--- src/rtl/csr_pkg.sv ---
// Shared definitions for the machine-mode CSR unit: addresses, op codes, WARL masks.
package csr_pkg;

  typedef enum logic [1:0] {
    CSR_OP_NONE = 2'b00,
    CSR_OP_RW   = 2'b01,
    CSR_OP_RS   = 2'b10,
    CSR_OP_RC   = 2'b11
  } csr_op_e;

  localparam logic [11:0] CSR_MSTATUS   = 12'h300;
  localparam logic [11:0] CSR_MISA      = 12'h301;
  localparam logic [11:0] CSR_MIE       = 12'h304;
  localparam logic [11:0] CSR_MTVEC     = 12'h305;
  localparam logic [11:0] CSR_MSCRATCH  = 12'h340;
  localparam logic [11:0] CSR_MEPC      = 12'h341;
  localparam logic [11:0] CSR_MCAUSE    = 12'h342;
  localparam logic [11:0] CSR_MTVAL     = 12'h343;
  localparam logic [11:0] CSR_MIP       = 12'h344;
  localparam logic [11:0] CSR_MCYCLE    = 12'hB00;
  localparam logic [11:0] CSR_MCYCLEH   = 12'hB80;
  localparam logic [11:0] CSR_MINSTRET  = 12'hB02;
  localparam logic [11:0] CSR_MINSTRETH = 12'hB82;
  localparam logic [11:0] CSR_CYCLE     = 12'hC00;
  localparam logic [11:0] CSR_CYCLEH    = 12'hC80;
  localparam logic [11:0] CSR_INSTRET   = 12'hC02;
  localparam logic [11:0] CSR_INSTRETH  = 12'hC82;
  localparam logic [11:0] CSR_MVENDORID = 12'hF11;
  localparam logic [11:0] CSR_MARCHID   = 12'hF12;
  localparam logic [11:0] CSR_MIMPID    = 12'hF13;
  localparam logic [11:0] CSR_MHARTID   = 12'hF14;

  localparam logic [31:0] MSTATUS_WMASK = 32'h0000_0088;
  localparam logic [31:0] MSTATUS_RST   = 32'h0000_1800;
  localparam logic [31:0] MIE_WMASK     = 32'h0000_0888;

  function automatic logic [31:0] csr_apply(csr_op_e op, logic [31:0] old_v, logic [31:0] wdata);
    logic [31:0] res;
    case (op)
      CSR_OP_RW: res = wdata;
      CSR_OP_RS: res = old_v | wdata;
      CSR_OP_RC: res = old_v & ~wdata;
      default:   res = old_v;
    endcase
    return res;
  endfunction

endpackage

--- src/rtl/csr_counter64.sv ---
// 64-bit counter with per-half write; any half write suppresses that cycle's increment.
module csr_counter64 (
  input  logic        clk,
  input  logic        rst,
  input  logic        inc_i,
  input  logic        wr_lo_i,
  input  logic        wr_hi_i,
  input  logic [31:0] wdata_i,
  output logic [63:0] cnt_o
);

  logic [63:0] cnt_q, cnt_d;

  always_comb begin
    cnt_d = cnt_q;
    if (wr_lo_i || wr_hi_i) begin
      if (wr_lo_i) cnt_d[31:0]  = wdata_i;
      if (wr_hi_i) cnt_d[63:32] = wdata_i;
    end else if (inc_i) begin
      cnt_d = cnt_q + 64'd1;
    end
  end

  always_ff @(posedge clk or posedge rst) begin
    if (rst) cnt_q <= '0;
    else     cnt_q <= cnt_d;
  end

  assign cnt_o = cnt_q;

endmodule

--- src/rtl/csr_unit.sv ---
// Machine-mode CSR file with trap entry / mret sequencing and fetch redirect.
// Optional macro CSR_COUNTERS_EN builds mcycle/minstret; otherwise they read 0.
module csr_unit
  import csr_pkg::*;
#(
  parameter int unsigned XLEN     = 32,
  parameter logic [31:0] HART_ID  = 32'd0,
  parameter logic [31:0] MISA_VAL = 32'h4000_0100
) (
  input  logic            clk,
  input  logic            rst,
  input  logic [1:0]      csr_op,
  input  logic [11:0]     csr_addr,
  input  logic [XLEN-1:0] csr_wdata,
  input  logic            csr_src_zero,
  output logic [XLEN-1:0] csr_rdata,
  output logic            csr_illegal,
  input  logic            retire,
  input  logic            trap,
  input  logic [XLEN-1:0] trap_cause,
  input  logic [XLEN-1:0] trap_pc,
  input  logic [XLEN-1:0] trap_val,
  input  logic            mret,
  output logic            redirect_valid,
  output logic [XLEN-1:0] redirect_pc,
  output logic            mstatus_mie
);

  csr_op_e op;
  assign op = csr_op_e'(csr_op);

  logic        mie_q, mie_d, mpie_q, mpie_d;
  logic [31:0] mie_en_q, mie_en_d;
  logic [31:0] mtvec_q, mtvec_d;
  logic [31:0] mscratch_q, mscratch_d;
  logic [31:0] mepc_q, mepc_d;
  logic [31:0] mcause_q, mcause_d;
  logic [31:0] mtval_q, mtval_d;

  logic [63:0] mcycle, minstret;
  logic [31:0] mstatus_val, rd_val, wr_val;
  logic        impl, is_write, wr_en;

  assign mstatus_val = MSTATUS_RST | {24'b0, mpie_q, 3'b0, mie_q, 3'b0};

  always_comb begin
    impl   = 1'b1;
    rd_val = '0;
    case (csr_addr)
      CSR_MSTATUS:                 rd_val = mstatus_val;
      CSR_MISA:                    rd_val = MISA_VAL;
      CSR_MIE:                     rd_val = mie_en_q;
      CSR_MTVEC:                   rd_val = mtvec_q;
      CSR_MSCRATCH:                rd_val = mscratch_q;
      CSR_MEPC:                    rd_val = mepc_q;
      CSR_MCAUSE:                  rd_val = mcause_q;
      CSR_MTVAL:                   rd_val = mtval_q;
      CSR_MIP:                     rd_val = '0;
      CSR_MCYCLE,   CSR_CYCLE:     rd_val = mcycle[31:0];
      CSR_MCYCLEH,  CSR_CYCLEH:    rd_val = mcycle[63:32];
      CSR_MINSTRET, CSR_INSTRET:   rd_val = minstret[31:0];
      CSR_MINSTRETH, CSR_INSTRETH: rd_val = minstret[63:32];
      CSR_MVENDORID, CSR_MARCHID, CSR_MIMPID: rd_val = '0;
      CSR_MHARTID:                 rd_val = HART_ID;
      default:                     impl   = 1'b0;
    endcase
  end

  // RS/RC with a zero source are pure reads, so they stay legal on read-only CSRs.
  assign is_write    = (op == CSR_OP_RW) ||
                       (((op == CSR_OP_RS) || (op == CSR_OP_RC)) && !csr_src_zero);
  assign csr_illegal = (op != CSR_OP_NONE) &&
                       (!impl || (is_write && (csr_addr[11:10] == 2'b11)));
  assign csr_rdata   = csr_illegal ? '0 : rd_val;
  assign wr_val      = csr_apply(op, rd_val, csr_wdata);
  assign wr_en       = (op != CSR_OP_NONE) && is_write && !csr_illegal && !trap && !mret;

  always_comb begin
    mie_d      = mie_q;
    mpie_d     = mpie_q;
    mie_en_d   = mie_en_q;
    mtvec_d    = mtvec_q;
    mscratch_d = mscratch_q;
    mepc_d     = mepc_q;
    mcause_d   = mcause_q;
    mtval_d    = mtval_q;
    if (trap) begin
      mepc_d   = trap_pc & ~32'h3;
      mcause_d = trap_cause;
      mtval_d  = trap_val;
      mpie_d   = mie_q;
      mie_d    = 1'b0;
    end else if (mret) begin
      mie_d  = mpie_q;
      mpie_d = 1'b1;
    end else if (wr_en) begin
      case (csr_addr)
        CSR_MSTATUS: begin
          mie_d  = wr_val[3];
          mpie_d = wr_val[7];
        end
        CSR_MIE:      mie_en_d   = wr_val & MIE_WMASK;
        CSR_MTVEC:    mtvec_d    = wr_val & ~32'h3;
        CSR_MSCRATCH: mscratch_d = wr_val;
        CSR_MEPC:     mepc_d     = wr_val & ~32'h3;
        CSR_MCAUSE:   mcause_d   = wr_val;
        CSR_MTVAL:    mtval_d    = wr_val;
        default: ;
      endcase
    end
  end

  always_ff @(posedge clk or posedge rst) begin
    if (rst) begin
      mie_q      <= 1'b0;
      mpie_q     <= 1'b0;
      mie_en_q   <= '0;
      mtvec_q    <= '0;
      mscratch_q <= '0;
      mepc_q     <= '0;
      mcause_q   <= '0;
      mtval_q    <= '0;
    end else begin
      mie_q      <= mie_d;
      mpie_q     <= mpie_d;
      mie_en_q   <= mie_en_d;
      mtvec_q    <= mtvec_d;
      mscratch_q <= mscratch_d;
      mepc_q     <= mepc_d;
      mcause_q   <= mcause_d;
      mtval_q    <= mtval_d;
    end
  end

`ifdef CSR_COUNTERS_EN
  csr_counter64 u_mcycle (
    .clk     (clk),
    .rst     (rst),
    .inc_i   (1'b1),
    .wr_lo_i (wr_en && (csr_addr == CSR_MCYCLE)),
    .wr_hi_i (wr_en && (csr_addr == CSR_MCYCLEH)),
    .wdata_i (wr_val),
    .cnt_o   (mcycle)
  );

  csr_counter64 u_minstret (
    .clk     (clk),
    .rst     (rst),
    .inc_i   (retire),
    .wr_lo_i (wr_en && (csr_addr == CSR_MINSTRET)),
    .wr_hi_i (wr_en && (csr_addr == CSR_MINSTRETH)),
    .wdata_i (wr_val),
    .cnt_o   (minstret)
  );
`else
  logic unused_retire;
  assign unused_retire = retire;
  assign mcycle        = '0;
  assign minstret      = '0;
`endif

  assign redirect_valid = !rst && (trap || mret);
  assign redirect_pc    = trap ? mtvec_q : mepc_q;
  assign mstatus_mie    = mie_q;

endmodule

--- config.mk ---
export PLATFORM = asap7
export DESIGN_NAME = csr_unit
export DESIGN_NICKNAME = d
export VERILOG_FILES = /design/src/rtl/csr_pkg.sv /design/src/rtl/csr_counter64.sv /design/src/rtl/csr_unit.sv
export SDC_FILE = /design/constraint.sdc
export NUM_CORES = 1
export LEC_CHECK = 0
export BUFFER_PORTS_ARGS = -buffer_cell BUFx2_ASAP7_75t_R
export CAP_MARGIN = 30
export CORE_ASPECT_RATIO = 2
export CORE_UTILIZATION = 44
export CORNER = BC
export CTS_CLUSTER_SIZE = 24
export DETAILED_ROUTE_END_ITERATION = 8
export MAX_ROUTING_LAYER = M5
export PLACE_DENSITY = 0.68
export SLEW_MARGIN = 30
export SYNTH_ARGS = -nofsm -noshare
export SYNTH_HDL_FRONTEND = slang
export SYNTH_SLANG_ARGS = --single-unit
export TNS_END_PERCENT = 10
--- constraint.sdc ---
# times in ps, capacitances in fF
create_clock -name clk -period 360 [get_ports clk]
set_clock_uncertainty 5 [all_clocks]
set_input_delay 54 -clock clk [delete_from_list [all_inputs] [get_ports clk]]
set_output_delay 54 -clock clk [all_outputs]
set_load 1 [all_outputs]
# Yosys cells after proc, flatten, opt, wreduce, memory -nomap -nowiden
# Index checks and enable logic that the tools add are counted.
# word_totals
register_bits	163
word_cells	97
output_inout_bits	67
inputBits	148
# op_classes
n_mux	25
reduce_logical	33
n_bitwise	5
n_eq_ne	26
# ops
op	count
$mux 32	14
$pmux 32 s8	1
$eq 12x12->1 const B	12
$eq 12x10->1 const B	9
$pmux 32 s3	1
$and 32x32->32	1
$not 32->32	1
$or 32x32->32	1
$reduce_or 21->1	1
$reduce_and 4->1	3
$reduce_bool 2->1	5
$mux 1	9
$reduce_and 3->1	3
$logic_and 1x1->1	8
$eq 2x2->1 const B	3
$logic_not 1->1	6
$reduce_bool 3->1	2
$logic_or 1x1->1	4
$eq 2x1->1 const B	1
$ne 2x2->1 const B	1
$not 1->1	2
$reduce_and 2->1	1

# Logic depth before layout (Yosys ltp)
# Gate-level depths: netlist of run 1.
# logic_depth
word_depth	14
depth_mapped	10
depth_no_buf	6

# Worst setup path after synthesis of run 1
# Ideal clock, no wire load.
# synth_path
path_type	input port to output port
startpoint	input port csr_addr[6]
endpoint	output port csr_rdata[7]
path_stages	8
arrival_ps	225.2
slack_ps	75.8
n_path_buf	3
cell_sequence	BUFx3 > INVx1 > BUFx2 > OR4x2 > BUFx2 > OA33x2 > OA211x2 > INVx1
# synth_via
elab_chain_len	7
elab_cells_between_ends	28
cone_classes	21 x eq/ne; 3 x mux; 4 x reduce/logical
# synth_lines
item	line_no	source
from (decl)	csr_unit.sv:13	input logic [11:0] csr_addr,
$eq 12x10->1 (tied with other cells)	csr_unit.sv:49	case (csr_addr)
$reduce_or 21->1 (no line)	n/a	
$mux 1	csr_unit.sv:49	
$logic_not 1->1	csr_unit.sv:73	(!impl || (is_write && (csr_addr[11:10] == 2'b11)));
$logic_or 1x1->1	csr_unit.sv:73	
$logic_and 1x1->1	csr_unit.sv:72	assign csr_illegal = (op != CSR_OP_NONE) &&
$mux 32 *	csr_unit.sv:74	assign csr_rdata = csr_illegal ? '0 : rd_val;
to (decl)	csr_unit.sv:16	output logic [XLEN-1:0] csr_rdata,
# Every way passes the cells marked *; elsewhere a longest branch is shown, timed or not.

# Worst setup path in the final report of run 1
# layout_path
startpoint	input port csr_addr[6]
endpoint	output port csr_rdata[29]
# Same word-level chain as after synthesis.

==> results.yml, run 1 <==
outcome:
  outcome: "finished, final reports clean"
finish:
  fillers: 2251
  drive_gt1_share_pct: 45.9
  final_common_cell: "OA21x2"
  syn_to_final_growth_pct: 17.7
  n_antenna_cell: 0
  final_nets: 1842
  mostFrequentLayoutCells: "262 x OA21x2, 208 x BUFx2, 161 x DFFASRHQNx1, 161 x TIEHIx1, 142 x INVx1"
worst_setup_path:
  cp.arrival_ps: 268
  path_max_fanout: 14
  critPathSlowestCell: "OR3x1"
  cp-start-kind: "input port"
  r2r_end: "mtvec_q[13]"
  path_cells: "BUFx2 > INVx1 > BUFx3 > OR3x1 > OR2x2 > BUFx3 > OAI21x1 > BUFx2"
  cp_top_family: "buffers and inverters"
  max_stage_delay_ps: 41
  endpoint_kind: "primary output"
  rr_startpoint: "mscratch_q[13]"
  r2r_slack_ps: 164
  required_ps: 301
  critPathKind: "input port to primary output"
  critical_path_buf_inv_count: 5
  ff2ff_path_depth: 6
route:
  wl_mm: 5.84
  first_pass_iters: 5
  antenna_left: 0
  wire_per_inst_um: 3.05
  via_per_inst: 8.16
  route.detailed.drc: 0
  drt_iter0_markers: 409
  routed-via-count: 15644
synthesis:
  synthAdderAreaFrac_pct: 0
  synth_comb_area_leader: "compound AO/OA/AOI/OAI gates"
  ys_seq_area_share_pct: 33.7
  synth-compound-area-share_pct: 36.3
  ys_top_cells_by_area: "DFFASRHQNx1 34%, OA21x2 15%, AO31x2 5.9%"
  synth.top_cell.area_share_pct: 33.7
  syn_area_um2: 181
  netlist_instances: 1379
  synth-xor-area-share_pct: 1.59
  async_flop_share_pct: 100
  ys_types: 41
  ys_seq_elements: 161
  yosysWarnings: 1
  synthSimpleGateAreaFrac_pct: 19.2
  synth_ff_type: "DFFASRHQNx1"
  synth.largest_area_cell: "DFFASRHQNx1"
  avgSynthCellArea_um2: 0.131
sta:
  fin_ws_ps: 32.5
  tightest_slew_ps: 229
  drv_slew: 0
  setup_viol: 0
  fin_crit_sh_pct: 91.0
  fmax_ghz: 3.05
  setup-tns-final_ps: 0
  fin_crit_ps: 327
  maxSlewHeadroom_pct: 28.4
  rsz0062_at_grt: "no"
  hold_violations: 0
global_routing:
  grt_pass1_vias: 14041
  grt_overflow: 0
  grt_max_degree: 116
  grt_usage_pct: 18.1
  grt_pass1_wl_mm: 8.42
cts:
  tritoncts: "built"
  cts_hold_buf: 0
  cts_buffers: 17
  numClockSinks: 161
  clk_path_buf_depth: 2
  cts_setup_buffers: 0
  htreeDepth: 4
  root_buffer: "BUFx8"
  cts.clk_slew.worst_paths_ps: 11
  clock_latency_ps: 63
  cts.repair.resized: 0
floorplanning:
  die_area_um2: 501
  start_util_pct: 44.6
  dieHeight_um: 30.7
  die-width_um: 16.3
  row_count: 105
  core_area_um2: 406
  ios: 215
placement:
  hpwl_mm: 4.14
  pre_cts_slack_ps: 42.4
  place_congestion: 0.681
  portBuffers: 209
pwr:
  power_leakage_nw: 119
  power_density_nw_per_um2: 8700
  peakVddDrop_uv: 5020
min_path:
  hp-class: "input port to async pin"
run:
  cap_violations: 0
-- worst max path at each step --
stage | from | to | slack, ps | cells past startpoint
after floorplan | csr_addr[6] | csr_rdata[7] | 76 | 8
after global placement | csr_addr[10] | mtvec_q[13] | 43 | 8
after detailed placement | csr_addr[10] | mepc_q[13] | 42 | 8
after CTS | csr_addr[10] | csr_rdata[13] | 43 | 7
after global routing | csr_addr[10] | csr_rdata[29] | 32 | 7
final | csr_addr[6] | csr_rdata[29] | 33 | 8
-- stage by stage --
| step | total power [W] | hold WS [ps] | area (um^2) | utilization, % | instances |
|---|---|---|---|---|---|
| floorplan | 0.000936 | 33.6 | 188 | - | 1540 |
| global placement | 0.00103 | 35.1 | 205 | 50.5 | 1884 |
| detailed placement | 0.00103 | 36.2 | 205 | 50.6 | 1885 |
| CTS | 0.00185 | 1.66 | 213 | 52.5 | 1917 |
| global route | 0.00189 | 3.82 | 213 | 52.5 | 1917 |
| finish | 0.00185 | 5.48 | 213 | 52.5 | 1917 |
-- report_power, final --
group	switching (W)	leakage, nW	internal, W
combinational	0.000231	93.5	0.000220
sequential	0.0000297	18.5	0.000551
clock	0.000349	6.74	0.000472
total	0.000610	119	0.00124
-- sequential cells by signal, indices dropped and copies added (netlist names) --
signal,flops
mie_en_q,3
mcause_q,32
mstatus_mie,1
mscratch_q,32
mtvec_q,30
mtval_q,32
mpie_q,1
mepc_q,30
-- synth_stat cells (17+ instances only) --
| cell type | count |
|---|---|
| NOR2x1 | 41 |
| AOI21x1 | 20 |
| OR4x1 | 22 |
| XNOR2x2 | 17 |
| AO32x1 | 23 |
| AO21x1 | 46 |
| BUFx2 | 111 |
| OR2x2 | 72 |
| BUFx3 | 20 |
| NAND2x1 | 59 |
| AND3x1 | 30 |
| DFFASRHQNx1 | 161 |
| INVx1 | 144 |
| OAI21x1 | 39 |
| AO22x1 | 30 |
| OA33x2 | 31 |
| AO31x2 | 46 |
| OA21x2 | 262 |
| AND2x2 | 37 |
| OR3x1 | 80 |
-- area by class of cell --
class / instances / area [um^2] / share of cell area, %
repair buffers: 268 / 21.1 / 9.88
inverters: 145 / 6.40 / 3.01
tie cells: 163 / 7.13 / 3.35
clock inverters: 14 / 2.27 / 1.07
flip-flops and latches: 161 / 61.0 / 28.7
clock buffers: 18 / 5.54 / 2.60
well taps: 210 / 6.12 / 2.87
multi-input cells: 938 / 103 / 48.6
-- cell families after synthesis --
kind of cell | Yosys count
xor+xnor | 18
flops | 161
other cells | 2
buf+inv | 278
compound gates | 539
simple gates | 381
-- layer usage --
layer  routed length, um  GRT usage, %  part of all wire (%)
M2                  1730          27.9                    30
M3                  3240          32.3                    55
M4                   676          2.96                    12
M5                   192          3.63                   3.3
M6                     0             -                     0
M7                     0             -                     0
-- worst reg2reg max path: stages (launching register included) --
cell	delay [ps]
DFFASRHQNx1	44
OR2x2	19
OA21x2	13
OA33x2	31
OAI21x1	13
AO22x1	34
OA21x2	26
(Power assumes the default switching activity.)
==> run 2: changes to the inputs <==
RECOVER_POWER = 25   (was default)
==> results.yml, run 2 (synthesized netlist as in run 1, its figures left out) <==
finish:
  final_common_cell: "OA21x2"
  mostFrequentLayoutCells: "262 x OA21x2, 212 x BUFx2, 161 x DFFASRHQNx1, 161 x TIEHIx1, 143 x INVx1"
  drive_gt1_share_pct: 45.9
  seqCellArea_um2: 61.0
  syn_to_final_growth_pct: 17.6
  layoutNonFillerInstCount: 1917
  fillers: 2252
  n_antenna_cell: 0
  final_nets: 1842
  multi_input_area_um2: 103
  top_regs: "mcause_q: 32 flops, mscratch_q: 32 flops, mtval_q: 32 flops"
cts:
  htreeDepth: 4
  root_buffer: "BUFx8"
  cts.repair.resized: 0
  cts_hold_buf: 0
  clk_path_buf_depth: 2
  numClockSinks: 161
  tritoncts: "built"
  clock_latency_ps: 62
  cts.clk_slew.worst_paths_ps: 12
  cts_buffers: 17
  cts_setup_buffers: 0
global_routing:
  grt_max_degree: 116
  grt_pass1_vias: 14041
  grt_overflow: 0
  grt_usage_pct: 18.1
  grt_pass1_wl_mm: 8.42
sta:
  fin_crit_sh_pct: 90.6
  hold_violations: 0
  setup_viol: 0
  drv_slew: 0
  setup-tns-final_ps: 0
  fin_crit_ps: 326
  rsz0062_at_grt: "no"
  maxSlewHeadroom_pct: 28.4
  fmax_ghz: 3.07
  tightest_slew_ps: 229
  fin_hold_ws_ps: 7.07
route:
  drt_iter0_markers: 417
  wl_mm: 5.84
  antenna_left: 0
  routed-via-count: 15612
  via_per_inst: 8.14
  wire_per_inst_um: 3.04
  first_pass_iters: 5
  route.detailed.drc: 0
pwr:
  p_total_w: 0.00185
  peakVddDrop_uv: 5020
  power_leakage_nw: 119
  power_density_nw_per_um2: 8700
worst_setup_path:
  ff2ff_path_depth: 6
  cp-start-kind: "input port"
  required_ps: 301
  path_max_fanout: 14
  cp.arrival_ps: 267
  critPathKind: "input port to primary output"
  endpoint_kind: "primary output"
min_path:
  worstHoldPathCells: 2
  hp-class: "input port to register"
placement:
  dp.cells: 1885
  place_congestion: 0.681
  hpwl_mm: 4.14
  portBuffers: 209
floorplanning:
  dieHeight_um: 30.7
  die-width_um: 16.3
  ios: 215
  core_area_um2: 406
  start_util_pct: 44.6
  row_count: 105
  die_area_um2: 501
run:
  cap_violations: 0
outcome:
  outcome: "finished, final reports clean"
[run 2: changes by cell type in the layout (fill, tap and decap cells not counted)]
cell,previous run,this run
BUFx2,208,212
BUFx3,49,45
INVx1,142,143
INVx3,4,3
[run 2: power by group]
group          leakage, nW  switching (W)  internal, W
logic                 93.4       0.000231     0.000220
registers             18.5      0.0000297     0.000551
clock network         6.74       0.000349     0.000472
total                  119       0.000609      0.00124
[run 2: cell type report]
| cell class | instances | share of cell area, % |
|---|---|---|
| tie | 163 | 3.35 |
| tap | 210 | 2.88 |
| clock buffer | 18 | 2.60 |
| multi-input combinational | 938 | 48.6 |
| sequential | 161 | 28.7 |
| clock inverter | 14 | 1.07 |
| timing repair buffer | 268 | 9.86 |
| inverter | 145 | 2.99 |
[run 2: worst max-delay path, stage by stage]
cell	delay (ps)
BUFx2	20
INVx1	17
BUFx3	23
OR3x1	41
OR2x2	28
BUFx3	26
OAI21x1	24
BUFx2	19
[run 2: per-stage QoR]
step	utilization (%)	setup WS, ps	cell area [um^2]
finish	52.5	33.9	213
global route	52.5	32.3	213
CTS	52.5	42.6	213
detailed placement	50.6	42.4	205
global placement	50.5	43.4	205
floorplan	-	75.8	188
[run 2: final timing paths]
check                                     from  slack, ps       endpoint
worst max-delay path               csr_addr[6]         34  csr_rdata[29]
worst min register to register    mcause_q[28]         37   mcause_q[28]
min in group asynchronous                  rst         39    mtval_q[11]
worst min-delay path               trap_val[1]          7     mtval_q[1]
worst max register to register  mscratch_q[13]        163    mtvec_q[13]
max in group asynchronous                  rst        171     mepc_q[17]
[run 2: per-layer routing]
metal  vias up  wire, um  GRT usage (%)
M7           -         0              -
M6           0         0              -
M5           0       192           3.63
M4         146       681           2.96
M3        1335      3230           32.3
M2        8724      1730           27.9
M1        5407         -              -
==> run 3: changes to the inputs <==
CAP_MARGIN = default   (was 30)
CORE_ASPECT_RATIO = 1.75   (was 2)
SKIP_LAST_GASP = 1   (was default)
==> results.yml, run 3 (synthesized netlist as in run 1, its figures left out) <==
outcome:
  outcome: "finished, final reports clean"
route:
  drt_iter0_markers: 400
  antenna_left: 0
  wl_mm: 5.75
  wire_per_inst_um: 3.02
  routed-via-count: 15634
  first_pass_iters: 5
  route.detailed.drc: 0
  via_per_inst: 8.22
sta:
  fmax_ghz: 3.06
  fin_crit_ps: 326
  fin_ws_ps: 33.7
  hold_violations: 0
  rsz0062_at_grt: "no"
  tightest_slew_ps: 236
  setup_viol: 0
  fin_crit_sh_pct: 90.6
  setup-tns-final_ps: 0
  drv_slew: 0
  maxSlewHeadroom_pct: 26.2
cts:
  numClockSinks: 161
  cts.repair.resized: 0
  clk_path_buf_depth: 2
  clock_latency_ps: 61
  cts.clk_slew.worst_paths_ps: 11
  root_buffer: "BUFx8"
  htreeDepth: 4
  tritoncts: "built"
  cts_buffers: 17
placement:
  hpwl_mm: 3.96
  pre_cts_slack_ps: 41.6
  place_congestion: 0.653
  portBuffers: 209
pwr:
  p_int_w: 0.00126
  switching_share_pct: 32.5
  power_density_nw_per_um2: 8720
  clock_power_share_pct: 44.6
  power.net_switching_w: 0.000604
  power_leakage_nw: 119
  peakVddDrop_uv: 5630
  pwr-share-comb_pct: 24.1
  pwr-share-seq_pct: 31.2
global_routing:
  busiest_layer: "M3"
  grt_max_degree: 97
  grtUsagem2_pct: 28.5
  grt_overflow: 0
  grt_use_m4_pct: 3.33
  use_m3_pct: 30.4
  grt_usage_pct: 17.7
  grt_pass1_wl_mm: 8.31
  grt_pass1_vias: 14038
finish:
  syn_to_final_growth_pct: 17.9
  drive_gt1_share_pct: 45.9
  fillers: 2231
  final_common_cell: "OA21x2"
  n_antenna_cell: 0
  seqCellArea_um2: 61.0
  top_regs: "mcause_q: 32 flops, mscratch_q: 32 flops, mtval_q: 32 flops"
  mostFrequentLayoutCells: "262 x OA21x2, 212 x BUFx2, 161 x DFFASRHQNx1, 161 x TIEHIx1, 143 x INVx1"
  final_nets: 1840
  multi_input_area_um2: 104
min_path:
  hp-class: "input port to register"
  worstHoldPathCells: 3
floorplanning:
  ios: 215
  die-width_um: 17.3
  start_util_pct: 44.3
  row_count: 99
  dieHeight_um: 28.8
  die_area_um2: 500
  core_area_um2: 408
run:
  cap_violations: 0
worst_setup_path:
  cp-start-kind: "input port"
  ff2ff_path_depth: 6
  required_ps: 301
  cp.arrival_ps: 267
  critPathKind: "input port to primary output"
  path_max_fanout: 30
  endpoint_kind: "primary output"
## run 3: final cells by class
class	count	share of cell area, %
well taps	198	2.70
inverters	145	2.98
multi-input cells	938	48.5
flip-flops and latches	161	28.6
clock inverters	13	1.33
clock buffers	19	2.68
repair buffers	266	9.89
tie cells	163	3.34
## run 3: power by group through the flow
stage               combinational, W  clock (W)  sequential, W
finish                      0.000449   0.000831       0.000581
global route                0.000465   0.000854       0.000583
CTS                         0.000444   0.000834       0.000580
detailed placement          0.000442          0       0.000590
global placement            0.000440          0       0.000590
floorplan                   0.000347          0       0.000589
## run 3: final timing paths
check | start | slack (ps) | end
worst max-delay path | csr_addr[0] | 34 | csr_rdata[19]
worst min-delay path | trap_cause[28] | 5 | mcause_q[28]
worst max register to register | mscratch_q[19] | 166 | mepc_q[19]
worst min register to register | mcause_q[28] | 37 | mcause_q[28]
max in group asynchronous | rst | 174 | mcause_q[26]
min in group asynchronous | rst | 37 | mcause_q[1]
## run 3: worst max-delay path, cell delays in order
cell and delay, ps:
BUFx2 18, INVx2 29, OR4x1 34, BUFx3 30, OA33x2 52, OAI21x1 11
BUFx2 18
## run 3: routing by layer
layer / vias to the layer above / wire (um) / share of wire, %
M1: 5403 / - / -
M2: 8722 / 1800 / 31
M3: 1342 / 3050 / 53
M4: 167 / 702 / 12
M5: 0 / 188 / 3.3
M6: 0 / 0 / 0
M7: - / 0 / 0
## run 3: through the flow
stage               total power [W]  cell area (um^2)  std cells  hold WS [ps]  util [%]
floorplan                  0.000936               188       1540          33.6         -
global placement            0.00103               205       1870          35.5      50.2
detailed placement          0.00103               205       1870          36.2      50.2
CTS                         0.00186               214       1903          1.37      52.3
global route                0.00190               213       1903          3.75      52.3
finish                      0.00186               213       1903          5.11      52.3
## run 3: what timing repair did
action / in CTS / in global routing
hold buffers: 1 / 0
setup buffers: 0 / 0
endpoints found under the hold margin: 6 / 0
